--- config.mk ---
export PLATFORM = ihp-sg13g2
export DESIGN_NAME = seg7_scan_reader_flat
export DESIGN_NICKNAME = d
export VERILOG_FILES = /design/src/rtl/seg7_pkg.sv /design/src/rtl/seg7_scan_reader_if.sv /design/src/rtl/seg7_pattern_decode.sv /design/src/rtl/seg7_scan_reader.sv /design/src/flat_wrapper.sv
export SDC_FILE = /design/constraint.sdc
export NUM_CORES = 1
export LEC_CHECK = 0
export BUFFER_PORTS_ARGS = -buffer_cell sg13g2_buf_2
export CAP_MARGIN = 20
export CORE_UTILIZATION = 60
export CTS_CLUSTER_SIZE = 7
export DETAILED_ROUTE_END_ITERATION = 8
export PLACE_DENSITY = 0.94
export SLEW_MARGIN = 40
export SYNTH_ARGS = -nofsm -noshare
export SYNTH_HDL_FRONTEND = slang
export SYNTH_HIERARCHICAL = 1
export SYNTH_SLANG_ARGS = --single-unit
--- constraint.sdc ---
create_clock -name clk -period 3.09 [get_ports clk]
set_clock_uncertainty 0.1 [all_clocks]
set_input_delay 0.4635 -clock clk [delete_from_list [all_inputs] [get_ports clk]]
set_output_delay 0.4635 -clock clk [all_outputs]
set_load 0.02 [all_outputs]
--- src/rtl/seg7_pkg.sv ---
// Shared definitions for the 7-segment scan reader: segment bit positions, the
// hex glyph table, FSM states and the capture record passed to the output stage.
package seg7_pkg;

    localparam int SEG_W = 7;

    localparam int SEG_A = 0;
    localparam int SEG_B = 1;
    localparam int SEG_C = 2;
    localparam int SEG_D = 3;
    localparam int SEG_E = 4;
    localparam int SEG_F = 5;
    localparam int SEG_G = 6;

    // Glyphs as emitted by the team's segment decoders, bit order gfedcba
    localparam logic [SEG_W-1:0] PAT_0 = 7'h3F;
    localparam logic [SEG_W-1:0] PAT_1 = 7'h06;
    localparam logic [SEG_W-1:0] PAT_2 = 7'h5B;
    localparam logic [SEG_W-1:0] PAT_3 = 7'h4F;
    localparam logic [SEG_W-1:0] PAT_4 = 7'h66;
    localparam logic [SEG_W-1:0] PAT_5 = 7'h6D;
    localparam logic [SEG_W-1:0] PAT_6 = 7'h7D;
    localparam logic [SEG_W-1:0] PAT_7 = 7'h07;
    localparam logic [SEG_W-1:0] PAT_8 = 7'h7F;
    localparam logic [SEG_W-1:0] PAT_9 = 7'h6F;
    localparam logic [SEG_W-1:0] PAT_A = 7'h77;
    localparam logic [SEG_W-1:0] PAT_B = 7'h7C;
    localparam logic [SEG_W-1:0] PAT_C = 7'h39;
    localparam logic [SEG_W-1:0] PAT_D = 7'h5E;
    localparam logic [SEG_W-1:0] PAT_E = 7'h79;
    localparam logic [SEG_W-1:0] PAT_F = 7'h71;

    // Wide enough for any practical digit count; the top narrows it at its port
    localparam int DIGIT_W_MAX = 8;

    typedef enum logic [1:0] {
        IDLE,
        TRACK,
        HOLD
    } state_t;

    typedef struct packed {
        logic [DIGIT_W_MAX-1:0] digit;
        logic [3:0]             value;
        logic                   err;
    } cap_rec_t;

endpackage

--- src/rtl/seg7_scan_reader_if.sv ---
// Valid/ready record channel carrying one decoded digit capture per transfer.
interface seg7_scan_reader_if #(
    parameter int NUM_DIGITS = 4
);
    localparam int DW = $clog2(NUM_DIGITS);

    logic          out_valid;
    logic          out_ready;
    logic [DW-1:0] out_digit;
    logic [3:0]    out_value;
    logic          out_err;

    modport master (
        output out_valid,
        output out_digit,
        output out_value,
        output out_err,
        input  out_ready
    );

    modport slave (
        input  out_valid,
        input  out_digit,
        input  out_value,
        input  out_err,
        output out_ready
    );

endinterface

--- src/rtl/seg7_pattern_decode.sv ---
// Maps a 7-segment glyph back to its hex value; anything outside the table
// reports err with value 0.
module seg7_pattern_decode
    import seg7_pkg::*;
(
    input  logic [SEG_W-1:0] pattern,
    output logic [3:0]       value,
    output logic             err
);

    always_comb begin
        value = 4'h0;
        err   = 1'b0;
        case (pattern)
            PAT_0:   value = 4'h0;
            PAT_1:   value = 4'h1;
            PAT_2:   value = 4'h2;
            PAT_3:   value = 4'h3;
            PAT_4:   value = 4'h4;
            PAT_5:   value = 4'h5;
            PAT_6:   value = 4'h6;
            PAT_7:   value = 4'h7;
            PAT_8:   value = 4'h8;
            PAT_9:   value = 4'h9;
            PAT_A:   value = 4'hA;
            PAT_B:   value = 4'hB;
            PAT_C:   value = 4'hC;
            PAT_D:   value = 4'hD;
            PAT_E:   value = 4'hE;
            PAT_F:   value = 4'hF;
            default: err   = 1'b1;
        endcase
    end

endmodule

--- src/rtl/seg7_scan_reader.sv ---
// Loopback monitor for the multiplexed 7-segment bus: waits for each digit's
// glyph to settle, decodes it once, and offers it on a single-entry output.
module seg7_scan_reader
    import seg7_pkg::*;
#(
    parameter int NUM_DIGITS     = 4,
    parameter int STABLE_CYCLES  = 4,
    parameter bit SEG_ACTIVE_LOW = 1'b0
) (
    input  logic                  clk,
    input  logic                  rst_n,
    input  logic [SEG_W-1:0]      seg_in,
    input  logic [NUM_DIGITS-1:0] dig_sel,
    output logic                  drop_pulse,
    seg7_scan_reader_if.master    out
);

    localparam int DW    = $clog2(NUM_DIGITS);
    localparam int CNT_W = $clog2(STABLE_CYCLES);
    localparam logic [CNT_W-1:0] CNT_LAST = CNT_W'(STABLE_CYCLES - 2);

    logic [SEG_W-1:0]      s_seg;
    logic [SEG_W-1:0]      p_seg;
    logic [NUM_DIGITS-1:0] s_sel;
    logic [NUM_DIGITS-1:0] p_sel;

    logic                  same;
    logic                  onehot;
    logic [DW-1:0]         sel_idx;
    logic [3:0]            dec_value;
    logic                  dec_err;

    state_t                state;
    logic [CNT_W-1:0]      cnt;
    logic                  cap_valid;
    cap_rec_t              cap_rec;

    logic                  out_valid_q;
    cap_rec_t              out_rec;

    // Polarity is normalised here so everything downstream sees active-high lines
    always_ff @(posedge clk or negedge rst_n) begin
        if (!rst_n) begin
            s_seg <= '0;
            s_sel <= '0;
            p_seg <= '0;
            p_sel <= '0;
        end else begin
            s_seg <= SEG_ACTIVE_LOW ? ~seg_in  : seg_in;
            s_sel <= SEG_ACTIVE_LOW ? ~dig_sel : dig_sel;
            p_seg <= s_seg;
            p_sel <= s_sel;
        end
    end

    assign same   = (s_seg == p_seg) && (s_sel == p_sel);
    assign onehot = (s_sel != '0) && ((s_sel & (s_sel - NUM_DIGITS'(1))) == '0);

    always_comb begin
        sel_idx = '0;
        for (int i = 0; i < NUM_DIGITS; i++) begin
            if (s_sel[i]) sel_idx = DW'(i);
        end
    end

    seg7_pattern_decode u_decode (
        .pattern (s_seg),
        .value   (dec_value),
        .err     (dec_err)
    );

    // HOLD remembers that the current glyph was already captured, so it is never re-emitted
    always_ff @(posedge clk or negedge rst_n) begin
        if (!rst_n) begin
            state     <= IDLE;
            cnt       <= '0;
            cap_valid <= 1'b0;
            cap_rec   <= '0;
        end else begin
            cap_valid <= 1'b0;
            case (state)
                IDLE: begin
                    if (onehot) begin
                        state <= TRACK;
                        cnt   <= '0;
                    end
                end
                TRACK: begin
                    if (!onehot) begin
                        state <= IDLE;
                        cnt   <= '0;
                    end else if (!same) begin
                        cnt <= '0;
                    end else if (cnt == CNT_LAST) begin
                        state     <= HOLD;
                        cnt       <= '0;
                        cap_valid <= 1'b1;
                        cap_rec   <= '{digit: DIGIT_W_MAX'(sel_idx),
                                       value: dec_value,
                                       err:   dec_err};
                    end else begin
                        cnt <= cnt + CNT_W'(1);
                    end
                end
                HOLD: begin
                    if (!onehot) begin
                        state <= IDLE;
                    end else if (!same) begin
                        state <= TRACK;
                        cnt   <= '0;
                    end
                end
                default: begin
                    state <= IDLE;
                    cnt   <= '0;
                end
            endcase
        end
    end

    // A capture arriving while the held record is unaccepted is dropped, not queued
    always_ff @(posedge clk or negedge rst_n) begin
        if (!rst_n) begin
            out_valid_q <= 1'b0;
            out_rec     <= '0;
            drop_pulse  <= 1'b0;
        end else begin
            drop_pulse <= 1'b0;
            if (cap_valid) begin
                if (!out_valid_q || out.out_ready) begin
                    out_rec     <= cap_rec;
                    out_valid_q <= 1'b1;
                end else begin
                    drop_pulse <= 1'b1;
                end
            end else if (out_valid_q && out.out_ready) begin
                out_valid_q <= 1'b0;
            end
        end
    end

    assign out.out_valid = out_valid_q;
    assign out.out_digit = out_rec.digit[DW-1:0];
    assign out.out_value = out_rec.value;
    assign out.out_err   = out_rec.err;

endmodule

--- src/flat_wrapper.sv ---
// flat-port wrapper written by rule: the top's interface ports become plain ports
module seg7_scan_reader_flat import seg7_pkg::*;
#(
    parameter int NUM_DIGITS     = 4,
    parameter int STABLE_CYCLES  = 4,
    parameter bit SEG_ACTIVE_LOW = 1'b0
)
  (clk, rst_n, seg_in, dig_sel, drop_pulse, out_out_valid, out_out_digit, out_out_value, out_out_err, out_out_ready);
  seg7_scan_reader_if #(.NUM_DIGITS(NUM_DIGITS)) out_i ();
  input  logic clk;
  input  logic rst_n;
  input  logic [SEG_W-1:0] seg_in;
  input  logic [NUM_DIGITS-1:0] dig_sel;
  output logic drop_pulse;
  output wire logic [$bits(out_i.out_valid)-1:0] out_out_valid;
  output wire logic [$bits(out_i.out_digit)-1:0] out_out_digit;
  output wire logic [$bits(out_i.out_value)-1:0] out_out_value;
  output wire logic [$bits(out_i.out_err)-1:0] out_out_err;
  input wire logic [$bits(out_i.out_ready)-1:0] out_out_ready;
  assign out_out_valid = out_i.out_valid;
  assign out_out_digit = out_i.out_digit;
  assign out_out_value = out_i.out_value;
  assign out_out_err = out_i.out_err;
  assign out_i.out_ready = out_out_ready;
  seg7_scan_reader #(.NUM_DIGITS(NUM_DIGITS), .STABLE_CYCLES(STABLE_CYCLES), .SEG_ACTIVE_LOW(SEG_ACTIVE_LOW)) u_core (.clk(clk), .rst_n(rst_n), .seg_in(seg_in), .dig_sel(dig_sel), .drop_pulse(drop_pulse), .out(out_i));
endmodule
Word-level counts from Yosys, hierarchy flattened

Cells that the tools add are included.

$add $sub $neg: 2
Equal/unequal tests: 28
Multiplexer cells: 28
Bitwise logic cells: 1
Reduce and logical (&&, ||, !) cells: 15

Operators by type and width:

| kind                | count |
|---|---|
| $eq 7x7->1 const B  | 12 |
| $pmux 4 s15         | 1 |
| $mux 2              | 14 |
| $reduce_or 16->1    | 1 |
| $eq 7x3->1 const B  | 2 |
| $eq 7x6->1 const B  | 2 |
| $pmux 2 s3          | 2 |
| $mux 1              | 11 |
| $reduce_and 4->1    | 2 |
| $eq 7x7->1          | 1 |
| $ne 3x3->1 const B  | 2 |
| $and 4x4->4         | 1 |
| $eq 2x2->1 const B  | 2 |
| $eq 4x4->1          | 1 |
| $logic_not 4->1     | 1 |
| $ne 2x1->1 const B  | 2 |
| $ne 2x2->1 const B  | 2 |
| $reduce_and 2->1    | 2 |
| $reduce_bool 4->1   | 1 |
| $sub 4x1->4 const B | 1 |
| $logic_and 1x1->1   | 3 |
| $ne 3x2->1 const B  | 1 |
| $reduce_and 3->1    | 1 |
| $add 2x1->2 const B | 1 |
| other kinds (5)     | 5 |

Register bits after elaboration: 43
Input port bits: 14

Logic depth before layout (Yosys ltp)

Gate-level depths: netlist of the first run.

Word-level depth: 6
Gate-level depth with buffers: 6
Gate-level depth less buffers: 5

Cells and area by module

Netlist of the first run, hierarchy kept.

Modules (own cells, without submodules):

| module              | times used | cells each | area each (sq um) | sequential area each (sq um) |
|---|---|---|---|---|
| seg7_scan_reader    | 1          | 114        | 2959.2            | 2106.5 |
| seg7_pattern_decode | 1          | 61         | 664.0             | 0.0 |

Least setup slack after synthesis of the first run

No wires, ideal clock.

Kind: register -> register
From: reg u_core.s_seg[1]
To: reg u_core/cap_rec[2] in the netlist's numbering
Library setup time: 122 ps
Data arrival time: 1057 ps
Data required time: 2868 ps
Setup slack: 1812 ps
Stages on the path, launching flop included: 7
Buffers on the path: 1
Clock period less this slack: 1278 ps
Cells stage by stage: dfrbpq_1 xnor2_1 nand4_1 nor3_2 and3_1 buf_8 mux2_1

Word-level cells in the longest chain between the ends: 3

Ends and longest elaborated chain:

| what                                                | RTL line               | text |
|---|---|---|
| start: declaration                                  | seg7_scan_reader.sv:22 | `logic [SEG_W-1:0] s_seg;` |
| start signal: assignment                            | seg7_scan_reader.sv:49 | `s_seg <= SEG_ACTIVE_LOW ? ~seg_in : seg_in;` |
| branches (longest 3 deep; another with $pmux 4 s15) | n/a                    |  |
| end signal: assignment                              | seg7_scan_reader.sv:98 | `cap_rec <= '{digit: DIGIT_W_MAX'(sel_idx),` |
| end: declaration                                    | seg7_scan_reader.sv:36 | `cap_rec_t cap_rec;` |

Parallel ways; which one is timed is not known.
A chain may end at the register's enable or synchronous reset.

Worst setup path after layout of the first run

From: reg u_core.s_seg[4]
To: reg u_core/cap_rec[2] in the netlist's numbering

The elaborated chain is that of the path after synthesis.

==> results of run 1 <==
[worst max-delay path by stage]
stage,to,cells past startpoint,startpoint
6_report,u_core/cap_rec[2]$_DFFE_PN0P_,5,u_core/s_seg[4]$_DFF_PN0_
5_1_grt,u_core/cap_rec[2]$_DFFE_PN0P_,5,u_core/s_seg[4]$_DFF_PN0_
4_1_cts,u_core/cap_rec[2]$_DFFE_PN0P_,5,u_core/s_seg[4]$_DFF_PN0_
3_5_place_dp,u_core/cap_rec[2]$_DFFE_PN0P_,5,u_core/s_seg[4]$_DFF_PN0_
3_3_place_gp,u_core/cap_rec[3]$_DFFE_PN0P_,5,u_core/s_seg[4]$_DFF_PN0_
2_1_floorplan,u_core/cap_rec[2]$_DFFE_PN0P_,6,u_core/s_seg[1]$_DFF_PN0_
[area by class of cell]
class | instances | area [µm²]
clock buffers | 9 | 131
inverters | 9 | 49.0
fillers | 262 | 1910
multi-input cells | 118 | 1340
flip-flops and latches | 43 | 2110
clock inverters | 5 | 27.2
repair buffers | 34 | 287
[power groups by stage]
stage	sequential [W]	clock (W)	combinational [W]
after floorplan	0.000772	0	0.0000352
after global placement	0.000773	0	0.0000490
after detailed placement	0.000774	0	0.0000501
after CTS	0.000765	0.000240	0.0000505
after global routing	0.000765	0.000262	0.0000562
final	0.000765	0.000233	0.0000507
[through the flow]
step	setup WS (ps)	instances
4_1_cts	1630	218
3_3_place_gp	1700	204
6_report	1620	218
2_1_floorplan	1810	175
5_1_grt	1530	218
3_5_place_dp	1640	204
[cells in the final DEF, fill, tap and decap left out, types with 4 or more instances in the layout]
cell type | netlist | final
nor3_1 | 10 | 10
nor2_1 | 9 | 9
nand3_1 | 4 | 4
nand2b_1 | 5 | 5
nand2_1 | 11 | 11
a221oi_1 | 4 | 4
mux2_1 | 14 | 14
buf_2 | 0 | 22
inv_1 | 9 | 14
buf_4 | 1 | 9
dfrbpq_1 | 43 | 43
buf_1 | 0 | 12
o21ai_1 | 11 | 11
xnor2_1 | 14 | 14
nor4_1 | 4 | 4
nor2b_1 | 4 | 4
[layer usage]
metal	part of all wire	global-route usage
Metal2	0.52	0.159
Metal5	0	0
Metal4	0.039	0
Metal3	0.44	0.0889
[sequential cells by signal, summed over array words and instances, names as in the netlist, 4 cells and up]
register / flops
u_core/cap_rec: 7
u_core/s_sel: 4
u_core/p_seg: 7
u_core/s_seg: 7
u_core/p_sel: 4
u_core/out.out_value: 4
[kinds of logic (layout without fill, tap and decap cells)]
kind of cell / Yosys count / in the layout / synth area share
muxes: 14 / 14 / 0.0701
buffers and inverters: 14 / 57 / 0.0496
AOI/OAI and AO/OA: 22 / 22 / 0.0641
and+or+nand+nor: 68 / 68 / 0.179
xor gates and xnor gates: 14 / 14 / 0.0561
DFF: 43 / 43 / 0.581
==> impl_metrics.yaml, run 1 <==
status:
  status: "finished clean"
setup_path:
  max_stage_delay_ps: 270
  regToRegSetupSlack_ps: 1620
  crit_family: "simple AND/OR/NAND/NOR gates"
  cp-end-kind: "flop"
  path_cells: "xnor2_1 -> nand4_1 -> nor3_2 -> and3_1 -> mux2_1"
  timing.rr.end: "u_core/cap_rec[2]$_DFFE_PN0P_"
  slowest_stage: "dfrbpq_1"
  timing.rr.start: "u_core/s_seg[4]$_DFF_PN0_"
  crit_fanout: 7
  path_class: "reg2reg"
  critPathArrivalTime_ps: 1480
  path_buf_inv: 0
  cp-start-kind: "flop"
  r2r_cells: 5
  critPathRequiredTime_ps: 3100
clocking:
  worstSkewPairLatency_ps: 230
  cts_made_buffers: 9
  cts_root_buf: "buf_4"
  postCtsSetupBuffers: 0
  cts_sinks: 43
  cts_buffer_depth: 2
  clk_pin_slew_worst_paths_ps: 40
  htreeDepth: 3
  cts_hold_buf: 0
  cts_tree: "built"
  cts_resized: 0
route:
  route.detailed.drc: 0
  via_per_inst: 6.39
  drt.antenna.violating_nets: 0
  wirelength_um: 4930
  post_drt_wl_per_cell_um: 22.6
  wl_metal3_um: 2180
  drtIter0Drc: 77
  dr.pass1.iters: 5
  vias: 1394
  route.layer.metal2.wl_um: 2560
  metal4_length_um: 190
sta:
  setup_viol_count_final: 0
  rsz0062_at_grt: "false"
  fin_setup_tns_ps: 0
  fin_crit_ps: 1470
  hold_viol_final: 0
  hold_slack_ps: 159
  drv_fanout: 0
  fmax_mhz: 682
  period_share: 0.475
  drv_slew: 0
  slew_headroom: 0.897
  worst_pin_slew_ps: 259
power:
  p_per_area_nw_per_um2: 266
  clock_power_share: 0.222
  vdd_drop_max_mv: 2.63
  pwr-share-comb: 0.048
  swShare: 0.151
  seqPwrFrac: 0.730
  power.leakage_nw: 143
  p_switching_w: 0.000158
  internal_power_w: 0.000890
  p_total_w: 0.00105
finish:
  antennaDiodeCount: 0
  design_area_um2: 3940
  nNetsFinal: 229
  final_util: 0.674
  area_growth_pct: 8.66
  drive_above_1_share: 0.165
worst_hold_path:
  worstHoldStart: "u_core/s_sel[0]$_DFF_PN0_"
  min_to: "u_core/p_sel[0]$_DFF_PN0_"
  min_path_type: "reg2reg"
  hold_depth: 0
logic_synthesis:
  syn-cell-area_um2: 3620
  yosysWarningCount: 5
  synth_top_area_share: 0.581
  syn-num-nets: 189
  ys_ff_latch: 43
  ys_top_cells_by_count: "dfrbpq_1 (43), mux2_1 (14), xnor2_1 (14)"
  netlist-cell-type-count: 29
  ys_seq_area_frac: 0.581
  yosys.area.top_type: "dfrbpq_1"
  synth.area.top_cells: "dfrbpq_1 (58%), mux2_1 (7.0%), xnor2_1 (5.6%)"
  synthCells: 175
  ys.flop_type: "dfrbpq_1"
  synth_most_common_cell: "dfrbpq_1"
  synth.avg_cell_area_um2: 20.7
global_routing:
  grt_pass1_vias: 1391
  groute.usage.overall: 0.0599
  grt_pass1_wl_um: 8180
  grt_start_max_net_pins: 9
  antenna_found_initial: 0
  gr-total-overflow: 0
placed_design:
  globalplace.congestion: 0.508
  portBuffers: 22
  hpwl_um: 3740
  dpl_cell_area_um2: 3780
floorplan:
  n_tap_cell: 0
  die_h_um: 113
  die_w_um: 113
  rows: 20
  ios: 23
  core_area_um2: 5840
  start_util: 0.620
  die_area_um2: 12700
job:
  cap_violations: 0
No activity file was read; power rests on OpenSTA's default activity.
==> run 2, diff against run 1 <==
--- a/config.mk
+++ b/config.mk
@@ -7,10 +7,10 @@
 export LEC_CHECK = 0
 export BUFFER_PORTS_ARGS = -buffer_cell sg13g2_buf_2
 export CAP_MARGIN = 20
-export CORE_UTILIZATION = 60
+export CORE_UTILIZATION = 57
 export CTS_CLUSTER_SIZE = 7
 export DETAILED_ROUTE_END_ITERATION = 8
-export PLACE_DENSITY = 0.94
+export PLACE_DENSITY = 0.91
 export SLEW_MARGIN = 40
 export SYNTH_ARGS = -nofsm -noshare
 export SYNTH_HDL_FRONTEND = slang
==> constraint.sdc (replaced) <==
create_clock -name clk -period 1.43 [get_ports clk]
set_clock_uncertainty 0.1 [all_clocks]
set_input_delay 0.2145 -clock clk [delete_from_list [all_inputs] [get_ports clk]]
set_output_delay 0.2145 -clock clk [all_outputs]
set_load 0.02 [all_outputs]
==> run 2 against run 1 <==
Routed wire length increased by 3.5%. Count of clock-buffer cells in the layout unchanged. Largest power group unchanged. Critical path type unchanged. Worst hold slack got worse by 54 ps. Worst setup slack got worse by 1500 ps. Maximum frequency up 12%. Combinational power grew to 2.7 times the previous value.
==> impl_metrics.yaml, run 2 (synthesis gave the netlist of run 1 again) <==
clocking:
  clk_pin_slew_worst_paths_ps: 40
  cts_buffer_depth: 2
  cts_root_buf: "buf_4"
  htreeDepth: 3
  cts_made_buffers: 9
  worstSkewPairLatency_ps: 220
  cts_tree: "built"
  cts_sinks: 43
setup_path:
  path_buf_inv: 2
  critPathArrivalTime_ps: 1320
  cp-end-kind: "flop"
  max_stage_delay_ps: 190
  path_cells: "buf_1 -> buf_1 -> nand2b_2 -> nor3_1 -> o21ai_1 -> and4_1 -> mux2_1"
  crit_family: "simple AND/OR/NAND/NOR gates"
  slowest_stage: "dfrbpq_1"
  critPathRequiredTime_ps: 1440
  crit_fanout: 7
  cpMostUsedCell: "buf_1"
  path_class: "reg2reg"
  cp-start-kind: "flop"
finish:
  drive_above_1_share: 0.157
  biggestRegsByFlops: "u_core/cap_rec (7), u_core/p_seg (7), u_core/s_seg (7)"
  design_area_um2: 4180
  fillers: 271
  area_growth_pct: 15.3
  finalNonFillerCells: 235
  final_util: 0.698
  mostFrequentLayoutCells: "dfrbpq_1 (43), buf_2 (22), buf_1 (17)"
  antennaDiodeCount: 0
  nNetsFinal: 246
  mostFrequentLayoutCell: "dfrbpq_1"
placed_design:
  portBuffers: 22
  globalplace.congestion: 0.498
  hpwl_um: 3710
  dp_cells: 210
  dpl_cell_area_um2: 3840
sta:
  setup_viol_count_final: 0
  worst_pin_slew_ps: 244
  hold_viol_final: 0
  fmax_mhz: 761
  slew_headroom: 0.903
  drv_slew: 0
  period_share: 0.919
  fin_setup_tns_ps: 0
  drv_fanout: 0
  rsz0062_at_grt: "false"
  fin_crit_ps: 1310
route:
  wirelength_um: 5110
  drt.antenna.violating_nets: 0
  post_drt_wl_per_cell_um: 21.7
  drtIter0Drc: 74
  via_per_inst: 5.92
  vias: 1391
  dr.pass1.iters: 5
  route.detailed.drc: 0
worst_hold_path:
  min_path_type: "in2reg"
floorplan:
  die_area_um2: 13200
  ios: 23
  die_w_um: 115
  die_h_um: 115
  core_area_um2: 5990
  start_util: 0.605
  rows: 20
  n_tap_cell: 0
global_routing:
  gr-total-overflow: 0
  antenna_found_initial: 0
  grt_pass1_wl_um: 8560
  groute.usage.overall: 0.0608
  grt_pass1_vias: 1383
  grt_start_max_net_pins: 9
status:
  status: "finished clean"
power:
  power.leakage_nw: 139
  p_total_w: 0.00229
  p_per_area_nw_per_um2: 548
  vdd_drop_max_mv: 4.01
job:
  cap_violations: 0
run 2: changes by cell type in the layout (fill, tap and decap cells not counted):
| cell | previous run | this run |
|---|---|---|
| dlygate4sd3_1 | 0 | 11 |
| buf_1 | 12 | 17 |
| buf_8 | 0 | 1 |
run 2: where the power goes:
part,total (W),switching (W),internal [W]
Clock,0.000503,0.000261,0.000242
Sequential,0.00165,0.0000151,0.00163
Combinational,0.000137,0.0000689,0.0000685
run 2: worst register-to-register path, stage delays in order (launching register included):
cell and delay [ps]:
dfrbpq_1 190, buf_1 150, buf_1 160, nand2b_2 110, nor3_1 170, o21ai_1 110
and4_1 100, mux2_1 100
run 2: what timing repair did:
item,4_1_cts,5_1_grt
hold endpoints to repair,11,0
setup buffers,0,0
hold buffers,11,0
resized for setup,0,0
endpoints found under the setup margin,0,0
run 2: metrics by stage:
step / setup slack, ps / hold slack (ps)
after floorplan: 152 / 131
after global placement: 153 / 135
after detailed placement: 117 / 136
after CTS: 108 / 94.3
after global routing: 9.89 / 110
final: 116 / 104
run 2: final cells by class:
class                   instances  area [µm²]  area share
flip-flops and latches         43        2110       0.504
repair buffers                 51         526       0.126
clock inverters                 5        27.2     0.00652
clock buffers                   9         131      0.0313
multi-input cells             118        1340       0.320
inverters                       9        49.0      0.0117
run 2: layer usage:
| layer | vias up | part of all wire | wire, µm | global-route usage |
|---|---|---|---|---|
| Metal5 | - | 0 | 0 | 0 |
| Metal2 | 593 | 0.53 | 2710 | 0.165 |
| Metal1 | 761 | - | - | - |
| Metal4 | 0 | 0.046 | 236 | 0.00221 |
| Metal3 | 37 | 0.42 | 2160 | 0.0855 |
run 2: worst paths after layout:
kind,end,slack [ps],cells after the start,from
max,u_core/cap_rec[0]$_DFFE_PN0P_,120,7,u_core/s_seg[1]$_DFF_PN0_
min,u_core/drop_pulse$_DFF_PN0_,100,3,out_out_ready
max reg2reg,u_core/cap_rec[0]$_DFFE_PN0P_,120,7,u_core/s_seg[1]$_DFF_PN0_
min reg2reg,u_core/p_seg[0]$_DFF_PN0_,140,0,u_core/s_seg[0]$_DFF_PN0_
max in group asynchronous,u_core/out.out_value[0]$_DFFE_PN0P_,730,3,rst_n
min in group asynchronous,u_core/s_sel[1]$_DFF_PN0_,140,1,rst_n
